## src/rtl/qspi_fast_read_slave_pkg.sv

```systemverilog
// Shared opcode, address width, dummy-cycle default and FSM encoding for the QSPI fast-read target.
package qspi_fast_read_slave_pkg;

   localparam logic [7:0] CMD_FAST_READ = 8'h0b;
   localparam int         ADDR_BITS     = 24;
   localparam int         DUMMY_CYC     = 8;

   typedef enum logic [1:0] {
      ST_IDLE,
      ST_ADDR,
      ST_DUMMY,
      ST_DATA
   } state_t;

endpackage

```

## src/rtl/qspi_fast_read_slave_rd_buf.sv

```systemverilog
// RD_BL-word read buffer: in-order writes, per-word valid bits, byte read port with same-cycle write bypass.
// Writes land one edge after rd_data_vld; words beyond RD_BL are dropped (no backpressure).
module qspi_rd_buf #(
   parameter int RD_BL = 2
) (
   input  logic        qspi_clk,
   input  logic        rst_n,
   input  logic        clr,
   input  logic        wr,
   input  logic [15:0] wr_data,
   input  logic [7:0]  byte_sel,
   output logic [7:0]  rd_byte,
   output logic        rd_ok
);

   localparam logic [7:0] DEPTH = 8'(RD_BL);

   logic [15:0]      mem [RD_BL];
   logic [RD_BL-1:0] valid;
   logic [7:0]       wptr;
   logic             wr_hit;
   logic [15:0]      word;

   assign wr_hit = wr && (wptr < DEPTH);

   always_ff @(posedge qspi_clk or negedge rst_n) begin
      if (!rst_n) begin
         wptr  <= 8'd0;
         valid <= '0;
         for (int i = 0; i < RD_BL; i++) mem[i] <= 16'h0000;
      end else if (clr) begin
         wptr  <= 8'd0;
         valid <= '0;
      end else if (wr_hit) begin
         wptr <= wptr + 8'd1;
         for (int i = 0; i < RD_BL; i++) begin
            if (wptr == 8'(i)) begin
               mem[i]   <= wr_data;
               valid[i] <= 1'b1;
            end
         end
      end
   end

   // A word arriving on the very edge its byte is needed is forwarded straight through.
   always_comb begin
      word  = 16'h0000;
      rd_ok = 1'b0;
      for (int i = 0; i < RD_BL; i++) begin
         if (byte_sel[7:1] == 7'(i)) begin
            if (valid[i]) begin
               word  = mem[i];
               rd_ok = 1'b1;
            end else if (wr_hit && (wptr == 8'(i))) begin
               word  = wr_data;
               rd_ok = 1'b1;
            end
         end
      end
      rd_byte = byte_sel[0] ? word[7:0] : word[15:8];
   end

endmodule

```

## src/rtl/qspi_fast_read_slave.sv

```systemverilog
// Single-lane QSPI fast-read (0x0B) target: opcode hunt, 24-bit address, dummy cycles, 2*RD_BL bytes out MSB-first.
// First data bit appears on the last dummy edge; a late SDRAM word yields 0x00 bytes and a sticky underrun flag.
module qspi_fast_read_slave #(
   parameter int         RD_BL         = 2,
   parameter logic [7:0] CMD_FAST_READ = qspi_fast_read_slave_pkg::CMD_FAST_READ,
   parameter int         DUMMY_CYC     = qspi_fast_read_slave_pkg::DUMMY_CYC
) (
   input  logic        qspi_clk,
   input  logic        rst_n,
   input  logic        csn,
   input  logic        di,
   output logic        dout,
   output logic        rd_req,
   output logic [23:0] rd_addr,
   input  logic        rd_ack,
   input  logic [15:0] rd_data,
   input  logic        rd_data_vld,
   output logic        busy,
   output logic        underrun_err,
   output logic [7:0]  xfer_cnt
);
   import qspi_fast_read_slave_pkg::*;

   localparam logic [7:0] ADDR_LAST  = 8'(ADDR_BITS - 1);
   localparam logic [7:0] DUMMY_LAST = 8'(DUMMY_CYC - 1);
   localparam logic [7:0] DATA_LAST  = 8'(16 * RD_BL - 1);

   state_t               state;
   logic [7:0]           win;
   logic [7:0]           win_nxt;
   logic [7:0]           cnt;
   logic [7:0]           load_idx;
   logic [ADDR_BITS-2:0] addr_sh;
   logic [6:0]           data_sh;
   logic                 buf_clr;
   logic                 buf_wr;
   logic                 buf_ok;
   logic [7:0]           buf_byte;

   assign win_nxt  = {win[6:0], di};
   // Index of the data bit driven on this edge; multiples of 8 fetch a fresh byte.
   assign load_idx = (state == ST_DATA) ? cnt + 8'd1 : 8'd0;
   assign buf_clr  = !csn && (state == ST_ADDR) && (cnt == ADDR_LAST);
   assign buf_wr   = rd_data_vld && ((state == ST_DUMMY) || (state == ST_DATA));
   assign busy     = (state != ST_IDLE);

   qspi_rd_buf #(
      .RD_BL (RD_BL)
   ) u_rd_buf (
      .qspi_clk (qspi_clk),
      .rst_n    (rst_n),
      .clr      (buf_clr),
      .wr       (buf_wr),
      .wr_data  (rd_data),
      .byte_sel (load_idx >> 3),
      .rd_byte  (buf_byte),
      .rd_ok    (buf_ok)
   );

   always_ff @(posedge qspi_clk or negedge rst_n) begin
      if (!rst_n) begin
         state        <= ST_IDLE;
         win          <= 8'h00;
         cnt          <= 8'd0;
         addr_sh      <= '0;
         data_sh      <= 7'h00;
         dout         <= 1'b0;
         rd_req       <= 1'b0;
         rd_addr      <= 24'h000000;
         underrun_err <= 1'b0;
         xfer_cnt     <= 8'd0;
      end else begin
         if (rd_ack) rd_req <= 1'b0;
         if (csn) begin
            state  <= ST_IDLE;
            win    <= 8'h00;
            cnt    <= 8'd0;
            rd_req <= 1'b0;
            dout   <= 1'b0;
         end else begin
            case (state)
               ST_IDLE: begin
                  win <= win_nxt;
                  if (win_nxt == CMD_FAST_READ) begin
                     state <= ST_ADDR;
                     cnt   <= 8'd0;
                  end
               end
               ST_ADDR: begin
                  addr_sh <= {addr_sh[ADDR_BITS-3:0], di};
                  cnt     <= cnt + 8'd1;
                  if (cnt == ADDR_LAST) begin
                     rd_addr <= {addr_sh, di};
                     rd_req  <= 1'b1;
                     state   <= ST_DUMMY;
                     cnt     <= 8'd0;
                  end
               end
               ST_DUMMY: begin
                  cnt <= cnt + 8'd1;
                  if (cnt == DUMMY_LAST) begin
                     dout    <= buf_ok & buf_byte[7];
                     data_sh <= buf_ok ? buf_byte[6:0] : 7'h00;
                     if (!buf_ok) underrun_err <= 1'b1;
                     state   <= ST_DATA;
                     cnt     <= 8'd0;
                  end
               end
               ST_DATA: begin
                  if (cnt == DATA_LAST) begin
                     state    <= ST_IDLE;
                     win      <= 8'h00;
                     cnt      <= 8'd0;
                     dout     <= 1'b0;
                     rd_req   <= 1'b0;
                     xfer_cnt <= xfer_cnt + 8'd1;
                  end else begin
                     cnt <= load_idx;
                     if (load_idx[2:0] == 3'd0) begin
                        dout    <= buf_ok & buf_byte[7];
                        data_sh <= buf_ok ? buf_byte[6:0] : 7'h00;
                        if (!buf_ok) underrun_err <= 1'b1;
                     end else begin
                        dout    <= data_sh[6];
                        data_sh <= {data_sh[5:0], 1'b0};
                     end
                  end
               end
               default: state <= ST_IDLE;
            endcase
         end
      end
   end

endmodule

```

## config.mk

```make
export PLATFORM = ihp-sg13g2
export DESIGN_NAME = qspi_fast_read_slave
export DESIGN_NICKNAME = d
export VERILOG_FILES = /design/src/rtl/qspi_fast_read_slave_pkg.sv /design/src/rtl/qspi_fast_read_slave_rd_buf.sv /design/src/rtl/qspi_fast_read_slave.sv
export SDC_FILE = /design/constraint.sdc
export NUM_CORES = 1
export LEC_CHECK = 0
export BUFFER_PORTS_ARGS = -buffer_cell sg13g2_buf_2
export CAP_MARGIN = 20
export CORE_ASPECT_RATIO = 0.6
export CORE_MARGIN = 20
export CORE_UTILIZATION = 45
export CTS_CLUSTER_SIZE = 8
export DETAILED_ROUTE_END_ITERATION = 8
export PLACE_DENSITY = 0.72
export RECOVER_POWER = 100
export SETUP_SLACK_MARGIN = 0.3
export SLEW_MARGIN = 0
export SYNTH_ARGS = -nofsm -noshare
export SYNTH_HDL_FRONTEND = slang
export SYNTH_SLANG_ARGS = --single-unit
```

## constraint.sdc

```tcl
create_clock -name qspi_clk -period 1.6 [get_ports qspi_clk]
set_input_delay 0.08 -clock qspi_clk [delete_from_list [all_inputs] [get_ports qspi_clk]]
set_output_delay 0.08 -clock qspi_clk [all_outputs]
set_load 0.05 [all_outputs]
```

==> results of run 1 <==
[flip-flops by register name, indices dropped and copies added (netlist names)]
name / flops
dout: 1
u_rd_buf.valid: 2
state: 2
underrun_err: 1
win: 7
xfer_cnt: 8
u_rd_buf.wptr: 8
rd_req: 1
cnt: 8
rd_addr: 24
addr_sh: 23
data_sh: 7
u_rd_buf.mem: 32
[logic make-up after synthesis]
logic type             after synthesis
flip-flops                         124
AND/OR/NAND/NOR                    101
multiplexers                        96
AO/OA/AOI/OAI                       58
buffers and inverters               49
XOR/XNOR                            10
[stage by stage]
step / instances / util
floorplan: 438 / -
global placement: 518 / 0.4914
detailed placement: 518 / 0.4914
CTS: 610 / 0.5853
global route: 625 / 0.5875
finish: 625 / 0.5875
[metal layers]
layer,GRT usage,vias to the layer above,share of wire
Metal5,0,-,0
Metal4,0,0,0.021
Metal3,0.1194,86,0.47
Metal2,0.1562,1879,0.51
Metal1,-,2077,-
[synthesized netlist by cell type (all sizes together)]
cell / number
a21o: 5
a21oi: 10
a221oi: 7
a22oi: 13
and2: 11
and3: 2
and4: 2
buf: 30
dfrbpq: 124
inv: 19
mux2: 80
mux4: 16
nand2: 33
nand2b: 3
nand3: 9
nand4: 5
nor2: 9
nor2b: 6
nor3: 13
nor4: 4
o21ai: 23
or2: 4
xnor2: 8
xor2: 2
[how the worst min path moves through the flow]
stage                        to  slack (ns)  depth (start not counted)
3_3_place_gp   u_rd_buf.wptr[5]        0.26                          1
6_report       u_rd_buf.wptr[0]        0.19                          6
5_1_grt        u_rd_buf.wptr[0]        0.21                          6
2_1_floorplan        addr_sh[0]        0.18                          0
4_1_cts        u_rd_buf.wptr[0]        0.17                          6
3_5_place_dp   u_rd_buf.wptr[2]        0.27                          1
[power by group through the flow]
stage	Sequential (mW)	Clock (mW)	Combinational, mW
4_1_cts	4.45	4.15	0.289
6_report	4.45	4.12	0.286
5_1_grt	4.47	4.32	0.312
3_3_place_gp	4.48	0	0.242
2_1_floorplan	4.45	0	0.155
3_5_place_dp	4.48	0	0.249
[what timing repair did]
item | in CTS | in global routing
setup buffers | 19 | 15
endpoints found under the hold margin | 38 | 0
gates resized for setup | 22 | 17
pin swaps | 17 | 17
hold buffers | 20 | 0
setup endpoints to repair | 85 | 87
[worst min-delay path, stage by stage]
cell and delay [ns]:
buf_2 0.06, nor2b_1 0.08, nand4_1 0.06, buf_1 0.08, nand2_1 0.06, a22oi_1 0.06
[cell type report]
| class | instances | area (sq um) | share of cell area |
|---|---|---|---|
| Clock buffer | 49 | 1504 | 0.1161 |
| Inverter | 19 | 105.2 | 0.008126 |
| Clock inverter | 4 | 21.77 | 0.001681 |
| Multi-Input combinational cell | 265 | 3734 | 0.2883 |
| Sequential cell | 124 | 6084 | 0.4697 |
| Timing Repair Buffer | 164 | 1502 | 0.1160 |
==> run summary, run 1 <==
clock tree from TritonCTS - built
Die Height - 156.8 um
R2R Path End - underrun_err
wire length on Metal2 - 9282 um
commonest non-fill, non-tap cells in the layout - dfrbpq_1 (119), buf_1 (113), mux2_1 (80)
crit path to - underrun_err
Synth-to-Final Area Change - 26.49%
Yosys warning count - 1
peak supply drop - 13.67 mV
Buf+Inv Stages, Crit Path - 4
# rows - 30
clk buf depth - 3
vias per cell - 6.467
Worst EP required - 1.85 ns
clock sinks - 124
Metal4 WL - 381 um
failing checks - max-fanout violations
Final Skew - 0.006438 ns
syn_area_per_cell - 23.38 sq um
fin crit period - 1.379 ns
synthesized flop and latch total - 124
Critical path origin - cnt[3]
DRC - 0
Final GP Congestion - 0.4893
most common cell after layout, fill and taps aside - dfrbpq_1
reg2reg path depth - 9
post-synth top area share - 0.5933
flop-to-flop setup slack - 0.22 ns
hold path startpoint - rd_data_vld
setup ws final - 0.2211 ns
I/O pins - 58
Net Count, Synth - 460
setup TNS - 0 ns
Slew Viols, Final - 0
PD cells - 684.2 mW/mm^2
largest net degree at the start of global routing - 17
Crit-path slowest cell - dfrbpq_1
Synth area leaders - dfrbpq_1 (59%), mux2_1 (14%), mux4_1 (6.0%)
vias after detailed routing - 4,042
largest family of logic cells by synthesized area - multiplexers
Finish-stage setup viols - 0
final instance area - 0.01295 sq mm
Power Total - 8.861 mW
Filler cells - 1,053
Comb pwr share - 0.032
Synth Instances - 438
post-synthesis simple-gate area fraction - 0.08826
global route overflow - 0
Detailed Route WL - 18,360 um
die width - 234.7 um
Clk Latency, worst-skew pair - 0.37 ns
Compound-Gate Fraction of Synth Area - 0.05914
crit-path most repeated cell - buf_1
Worst EP arrival - 1.63 ns
post-synthesis xor/xnor area fraction - 0.01418
status - finished, violations left
critical path launch point type - flip-flop
first-pass GRT wire length - 28,700 um
estimated wirelength of the detail-placed design - 12,830 um
CTS H-tree lvls - 5
Seq/Total Area, Yosys - 0.5933
fin crit share - 0.8618
worst hold path class - primary input to flip-flop
DRT iter0 DRCs - 176
clock power share - 0.465
internal power - 7.478 mW
initial antenna violation count - 0
Sw Ratio - 0.1561
post-synth top area cell - dfrbpq_1
Crit. path cell count - 9
antenna-violating nets left - 0
final hold vios - 0
cell family with the largest share of critical-path delay - simple AND/OR/NAND/NOR gates
Leakage - 680.5 nW
core area - 0.02205 sq mm
RSZ-0062 raised after global routing - yes
CP Max Fanout - 8
endpoint type of the worst setup path - flip-flop
share of layout cells above drive strength 1 - 0.1552
diode count - 0
clock tree root driver cell - buf_8
Routed WL per cell - 29.37 um
Fmax - 725.2 MHz
# nets final - 645
worst slew pin tran - 0.3218 ns
worst hold slack - 0.1853 ns
WS Path Type - flip-flop to flip-flop
Crit path largest cell delay - 0.24 ns
TritonCTS buffer count - 49
IO Port Bufs - 57
Die ar. - 0.03682 sq mm
max-fanout violation count - 1
crit-path cells - nand4_1, xnor2_1, buf_1, buf_2, and3_1, buf_8, buf_1, nor3_1, or2_1
initial core utilization - 0.4644
n_taps - 0
relative slew slack - 0.8717
Reg-to-Reg Start - cnt[3]
All-Layer GR Usage - 0.06785
max-cap violations - 0
number of global-route vias before repair - 4,349
mux contribution to synthesized area - 0.2013
Clock Pin Slew Worst Setup and Hold Paths - 0.02 ns
DR pass1 iterations - 4
Place WS - 0.1373 ns
synth unique cells - 31
routed wl Metal3 - 8694 um
Synth Cell Area - 0.01024 sq mm
DP Area - 0.01083 sq mm
NetSw - 1.383 mW
sequential cell fraction of total power - 0.502
No activity file was read; power rests on OpenSTA's default activity.
==> inputs of run 2 (changes only) <==
--- a/config.mk
+++ b/config.mk
@@ -7,12 +7,14 @@
 export LEC_CHECK = 0
 export BUFFER_PORTS_ARGS = -buffer_cell sg13g2_buf_2
 export CAP_MARGIN = 20
+export CELL_PAD_IN_SITES_DETAIL_PLACEMENT = 1
+export CELL_PAD_IN_SITES_GLOBAL_PLACEMENT = 1
 export CORE_ASPECT_RATIO = 0.6
 export CORE_MARGIN = 20
 export CORE_UTILIZATION = 45
 export CTS_CLUSTER_SIZE = 8
 export DETAILED_ROUTE_END_ITERATION = 8
-export PLACE_DENSITY = 0.72
+export PLACE_DENSITY = 0.82
 export RECOVER_POWER = 100
 export SETUP_SLACK_MARGIN = 0.3
 export SLEW_MARGIN = 0
==> run summary, run 2 (synthesized netlist as in run 1, its figures left out) <==
status - finished, violations left
failing checks - max-fanout violations, negative setup slack
RSZ-0062 raised after global routing - yes
clock tree from TritonCTS - built
antenna-violating nets left - 0
IO Port Bufs - 57
setup TNS - -0.09223 ns
Die Height - 156.8 um
Slew Viols, Final - 0
diode count - 0
fin crit period - 1.649 ns
Routed WL per cell - 46.61 um
Worst EP required - 1.82 ns
clock tree root driver cell - buf_8
Final GP Congestion - 0.4840
Die ar. - 0.03682 sq mm
TritonCTS buffer count - 49
Detailed Route WL - 31,420 um
die width - 234.7 um
flop-to-flop setup slack - -0.05 ns
peak supply drop - 6.427 mV
Leakage - 569.5 nW
# nets final - 694
DR pass1 iterations - 5
Fmax - 606.4 MHz
worst hold path class - primary input to flip-flop
share of layout cells above drive strength 1 - 0.2003
endpoint type of the worst setup path - flip-flop
Clk Latency, worst-skew pair - 0.37 ns
CP Max Fanout - 3
Synth-to-Final Area Change - 33.00%
vias per cell - 7.497
Worst EP arrival - 1.87 ns
fin cells - 674
Final Skew - 0.007304 ns
clk buf depth - 3
clock sinks - 124
first-pass GRT wire length - 40,280 um
Clock Pin Slew Worst Setup and Hold Paths - 0.03 ns
largest net degree at the start of global routing - 17
final hold vios - 0
max-cap violations - 0
number of global-route vias before repair - 4,894
placed cells - 530
PD cells - 671.9 mW/mm^2
CTS H-tree lvls - 5
relative slew slack - 0.8459
global route overflow - 0
commonest non-fill, non-tap cells in the layout - buf_1 (141), dfrbpq_1 (116), mux2_1 (80)
initial antenna violation count - 0
Top Registers - u_rd_buf.mem (32), rd_addr (24), addr_sh (23)
DRC - 0
n_taps - 0
largest register by flop count - u_rd_buf.mem
Finish-stage setup viols - 2
All-Layer GR Usage - 0.09839
vias after detailed routing - 5,053
max FFs per register - 32
worst slew pin tran - 0.3864 ns
initial core utilization - 0.4644
critical path launch point type - flip-flop
most common cell after layout, fill and taps aside - buf_1
DRT iter0 DRCs - 366
I/O pins - 58
fin crit share - 1.031
setup ws final - -0.04907 ns
core area - 0.02205 sq mm
Final Util - 0.6177
# rows - 30
estimated wirelength of the detail-placed design - 14,640 um
WS Path Type - flip-flop to flip-flop
max-fanout violation count - 1
-- run 2: cell types whose count changed in the layout (fill, tap and decap cells not counted), sizes merged --
cell | previous run | this run
buf | 193 | 244
dlygate4sd3 | 20 | 18
-- run 2: area by class of cell --
cell class | count | area (sq um)
Sequential cell | 124 | 6089
Clock buffer | 49 | 1504
Fill cell | 1268 | 8428
Multi-Input combinational cell | 265 | 3787
Timing Repair Buffer | 213 | 2112
Inverter | 19 | 103.4
Clock inverter | 4 | 21.77
-- run 2: power breakdown --
group | internal, mW | switching, mW | total (mW)
clock | 2.97 | 1.34 | 4.31
sequential | 4.37 | 0.113 | 4.48
combinational | 0.157 | 0.201 | 0.359
-- run 2: through the flow --
stage          setup slack (ns)  hold WS (ns)  total power [mW]  cell area (sq um)
2_1_floorplan            0.2216        0.1770             4.606              10240
5_1_grt                -0.08856       0.01742             9.328              13620
4_1_cts                  0.2732     0.0001967             8.937              13140
3_3_place_gp             0.1718        0.2641             4.727              10930
6_report               -0.04907       0.03223             9.149              13620
3_5_place_dp            0.02627        0.2703             4.745              10930
-- run 2: layer usage --
layer   track usage  routed length [um]
Metal4     0.009937                2902
Metal3       0.1402               12240
Metal2       0.2600               16220
Metal5            0                  55
-- run 2: path summary, 6_finish.rpt --
path | startpoint | to | depth (start not counted)
min reg2reg | xfer_cnt[7] | xfer_cnt[7] | 1
max reg2reg | u_rd_buf.wptr[2] | data_sh[2] | 8
min | csn | xfer_cnt[0] | 3
min in group asynchronous | rst_n | u_rd_buf.mem[10] | 2
max | u_rd_buf.wptr[2] | data_sh[2] | 8
max in group asynchronous | rst_n | rd_addr[12] | 4
-- run 2: timing repair --
| item | in CTS | in global routing |
|---|---|---|
| resized for setup | 36 | 77 |
| pin swaps | 25 | 25 |
| hold endpoints to repair | 36 | 0 |
| setup endpoints to repair | 83 | 113 |
| hold buffers | 18 | 0 |
| setup buffers | 35 | 38 |
-- run 2: critical path, stage by stage, from the launching register on --
cell and delay (ns):
dfrbpq_1 0.19, nor4_2 0.19, buf_1 0.12, nand4_1 0.24, a22oi_1 0.27, buf_1 0.14, buf_1 0.09, a22oi_1 0.11
a221oi_1 0.15
==> inputs of run 3 (changes only) <==
--- a/config.mk
+++ b/config.mk
@@ -14,6 +14,7 @@
 export CORE_UTILIZATION = 45
 export CTS_CLUSTER_SIZE = 8
 export DETAILED_ROUTE_END_ITERATION = 8
+export GPL_TIMING_DRIVEN = 0
 export PLACE_DENSITY = 0.82
 export RECOVER_POWER = 100
 export SETUP_SLACK_MARGIN = 0.3
==> run summary, run 3 (synthesized netlist as in run 1, its figures left out) <==
commonest non-fill, non-tap cells in the layout - dfrbpq_1 (119), buf_1 (116), mux2_1 (80)
Clk Latency, worst-skew pair - 0.38 ns
share of layout cells above drive strength 1 - 0.2597
routed wl Metal3 - 14,140 um
Slew Viols, Final - 0
R2R Path End - u_rd_buf.wptr[0]
flop-to-flop setup slack - -0.27 ns
final hold vios - 0
critical path launch point type - flip-flop
Final Skew - 0.01854 ns
TritonCTS buffer count - 49
Die Height - 156.8 um
fin crit share - 1.166
CP Max Fanout - 3
final instance area - 0.01465 sq mm
relative slew slack - 0.8108
most common cell after layout, fill and taps aside - dfrbpq_1
Clock Pin Slew Worst Setup and Hold Paths - 0.03 ns
crit-path cells - nor4_2, nand4_1, buf_2, buf_1, buf_1, buf_1, buf_1, buf_1, buf_1, buf_1, buf_1, buf_1, buf_1, buf_2, buf_8, nand2_2, a22oi_1
I/O pins - 58
DRT iter0 DRCs - 435
first-pass GRT wire length - 43,060 um
clk buf depth - 3
worst slew pin tran - 0.4744 ns
hold path endpoint - rd_req
Crit-path slowest cell - nor4_2
DR pass1 iterations - 5
cell family with the largest share of critical-path delay - buffers and inverters
Final GP Congestion - 0.4811
Metal4 WL - 2845 um
setup ws final - -0.2653 ns
estimated wirelength of the detail-placed design - 15,040 um
crit-path most repeated cell - buf_1
largest register by flop count - u_rd_buf.mem
max-cap violations - 0
DP Area - 0.01106 sq mm
Crit path largest cell delay - 0.23 ns
Fmax - 536.1 MHz
antenna-violating nets left - 0
endpoint type of the worst setup path - flip-flop
global route overflow - 0
Die ar. - 0.03682 sq mm
DRC - 0
max-fanout violation count - 1
Finish-stage setup viols - 11
# rows - 30
cell count of the worst hold path - 4
core area - 0.02205 sq mm
All-Layer GR Usage - 0.1062
clock sinks - 124
number of global-route vias before repair - 5,109
Leakage - 536.5 nW
worst hold path class - primary input to flip-flop
initial antenna violation count - 0
Final Util - 0.6646
CTS H-tree lvls - 5
peak supply drop - 9.651 mV
vias after detailed routing - 5,228
hold path startpoint - rd_ack
Synth-to-Final Area Change - 43.10%
n_taps - 0
initial core utilization - 0.4644
wire length on Metal2 - 16,930 um
clock tree root driver cell - buf_8
Worst EP arrival - 2.11 ns
Reg-to-Reg Start - u_rd_buf.wptr[3]
status - finished, violations left
Buf+Inv Stages, Crit Path - 13
Routed WL per cell - 49.05 um
Detailed Route WL - 33,990 um
die width - 234.7 um
Filler cells - 1,199
# nets final - 713
Top Registers - u_rd_buf.mem (32), rd_addr (24), addr_sh (23)
largest net degree at the start of global routing - 17
Worst EP required - 1.84 ns
max FFs per register - 32
vias per cell - 7.544
diode count - 0
IO Port Bufs - 57
WS Path Type - flip-flop to flip-flop
failing checks - max-fanout violations, negative setup slack
fin crit period - 1.865 ns
PD cells - 630.6 mW/mm^2
RSZ-0062 raised after global routing - yes
reg2reg path depth - 17
clock tree from TritonCTS - built
[run 3: cell types whose count changed in the layout (fill, tap and decap cells not counted), sizes merged]
cell         before  now
buf             244  264
dlygate4sd3      18   17
[run 3: routing by layer]
| layer | up-vias | global-route usage | part of all wire |
|---|---|---|---|
| Metal1 | 2197 | - | - |
| Metal2 | 2656 | 0.2782 | 0.50 |
| Metal3 | 366 | 0.1570 | 0.42 |
| Metal4 | 9 | 0.005521 | 0.084 |
| Metal5 | - | 0 | 0.0023 |
[run 3: layout make-up]
| class | instances | area [sq um] | share of cell area |
|---|---|---|---|
| plain buffers | 30 | 618.7 | 0.04223 |
| clock buffers | 49 | 1504 | 0.1027 |
| clock inverters | 4 | 21.77 | 0.001486 |
| inverters | 19 | 103.4 | 0.007059 |
| multi-input cells | 265 | 3808 | 0.2599 |
| flip-flops and latches | 124 | 6084 | 0.4152 |
| repair buffers | 202 | 2511 | 0.1714 |
[run 3: metrics by stage]
| step | TNS [ns] | setup slack [ns] | power [mW] | instances | hold WS [ns] |
|---|---|---|---|---|---|
| after global placement | -25.73 | -0.2503 | 4.729 | 495 | 0.2638 |
| after floorplan | 0 | 0.2216 | 4.606 | 438 | 0.1770 |
| after CTS | 0 | 0.08185 | 9.009 | 663 | 0.01849 |
| after detailed placement | -3.767 | -0.2858 | 4.761 | 536 | 0.2684 |
| after global routing | -2.149 | -0.3225 | 9.406 | 693 | 0.006902 |
| final | -1.726 | -0.2653 | 9.239 | 693 | 0.06692 |
[run 3: worst min-delay path, cell delays in order]
cell,delay [ns]
buf_2,0.07
inv_1,0.06
a22oi_1,0.12
nor2b_1,0.07
[run 3: power breakdown]
part	switching (mW)	internal [mW]
clock network	1.38	2.97
logic	0.215	0.210
registers	0.0961	4.37
[run 3: timing repair]
action | 4_1_cts | 5_1_grt
setup buffers | 57 | 30
endpoints found under the setup margin | 99 | 95
cloned | 0 | 0
gates resized for setup | 87 | 75
hold buffers | 17 | 0
pin swaps | 32 | 33
endpoints found under the hold margin | 35 | 0
[run 3: how the worst max path moves through the flow]
stage                     start                to  slack (ns)  cells past startpoint
2_1_floorplan            cnt[0]       xfer_cnt[7]        0.22                      9
3_3_place_gp              rst_n       xfer_cnt[7]       -0.25                      1
3_5_place_dp   u_rd_buf.wptr[4]        data_sh[4]       -0.29                      9
4_1_cts        u_rd_buf.wptr[6]  u_rd_buf.wptr[0]        0.08                     16
5_1_grt        u_rd_buf.wptr[3]        data_sh[6]       -0.32                      9
6_report       u_rd_buf.wptr[3]  u_rd_buf.wptr[0]       -0.27                     17
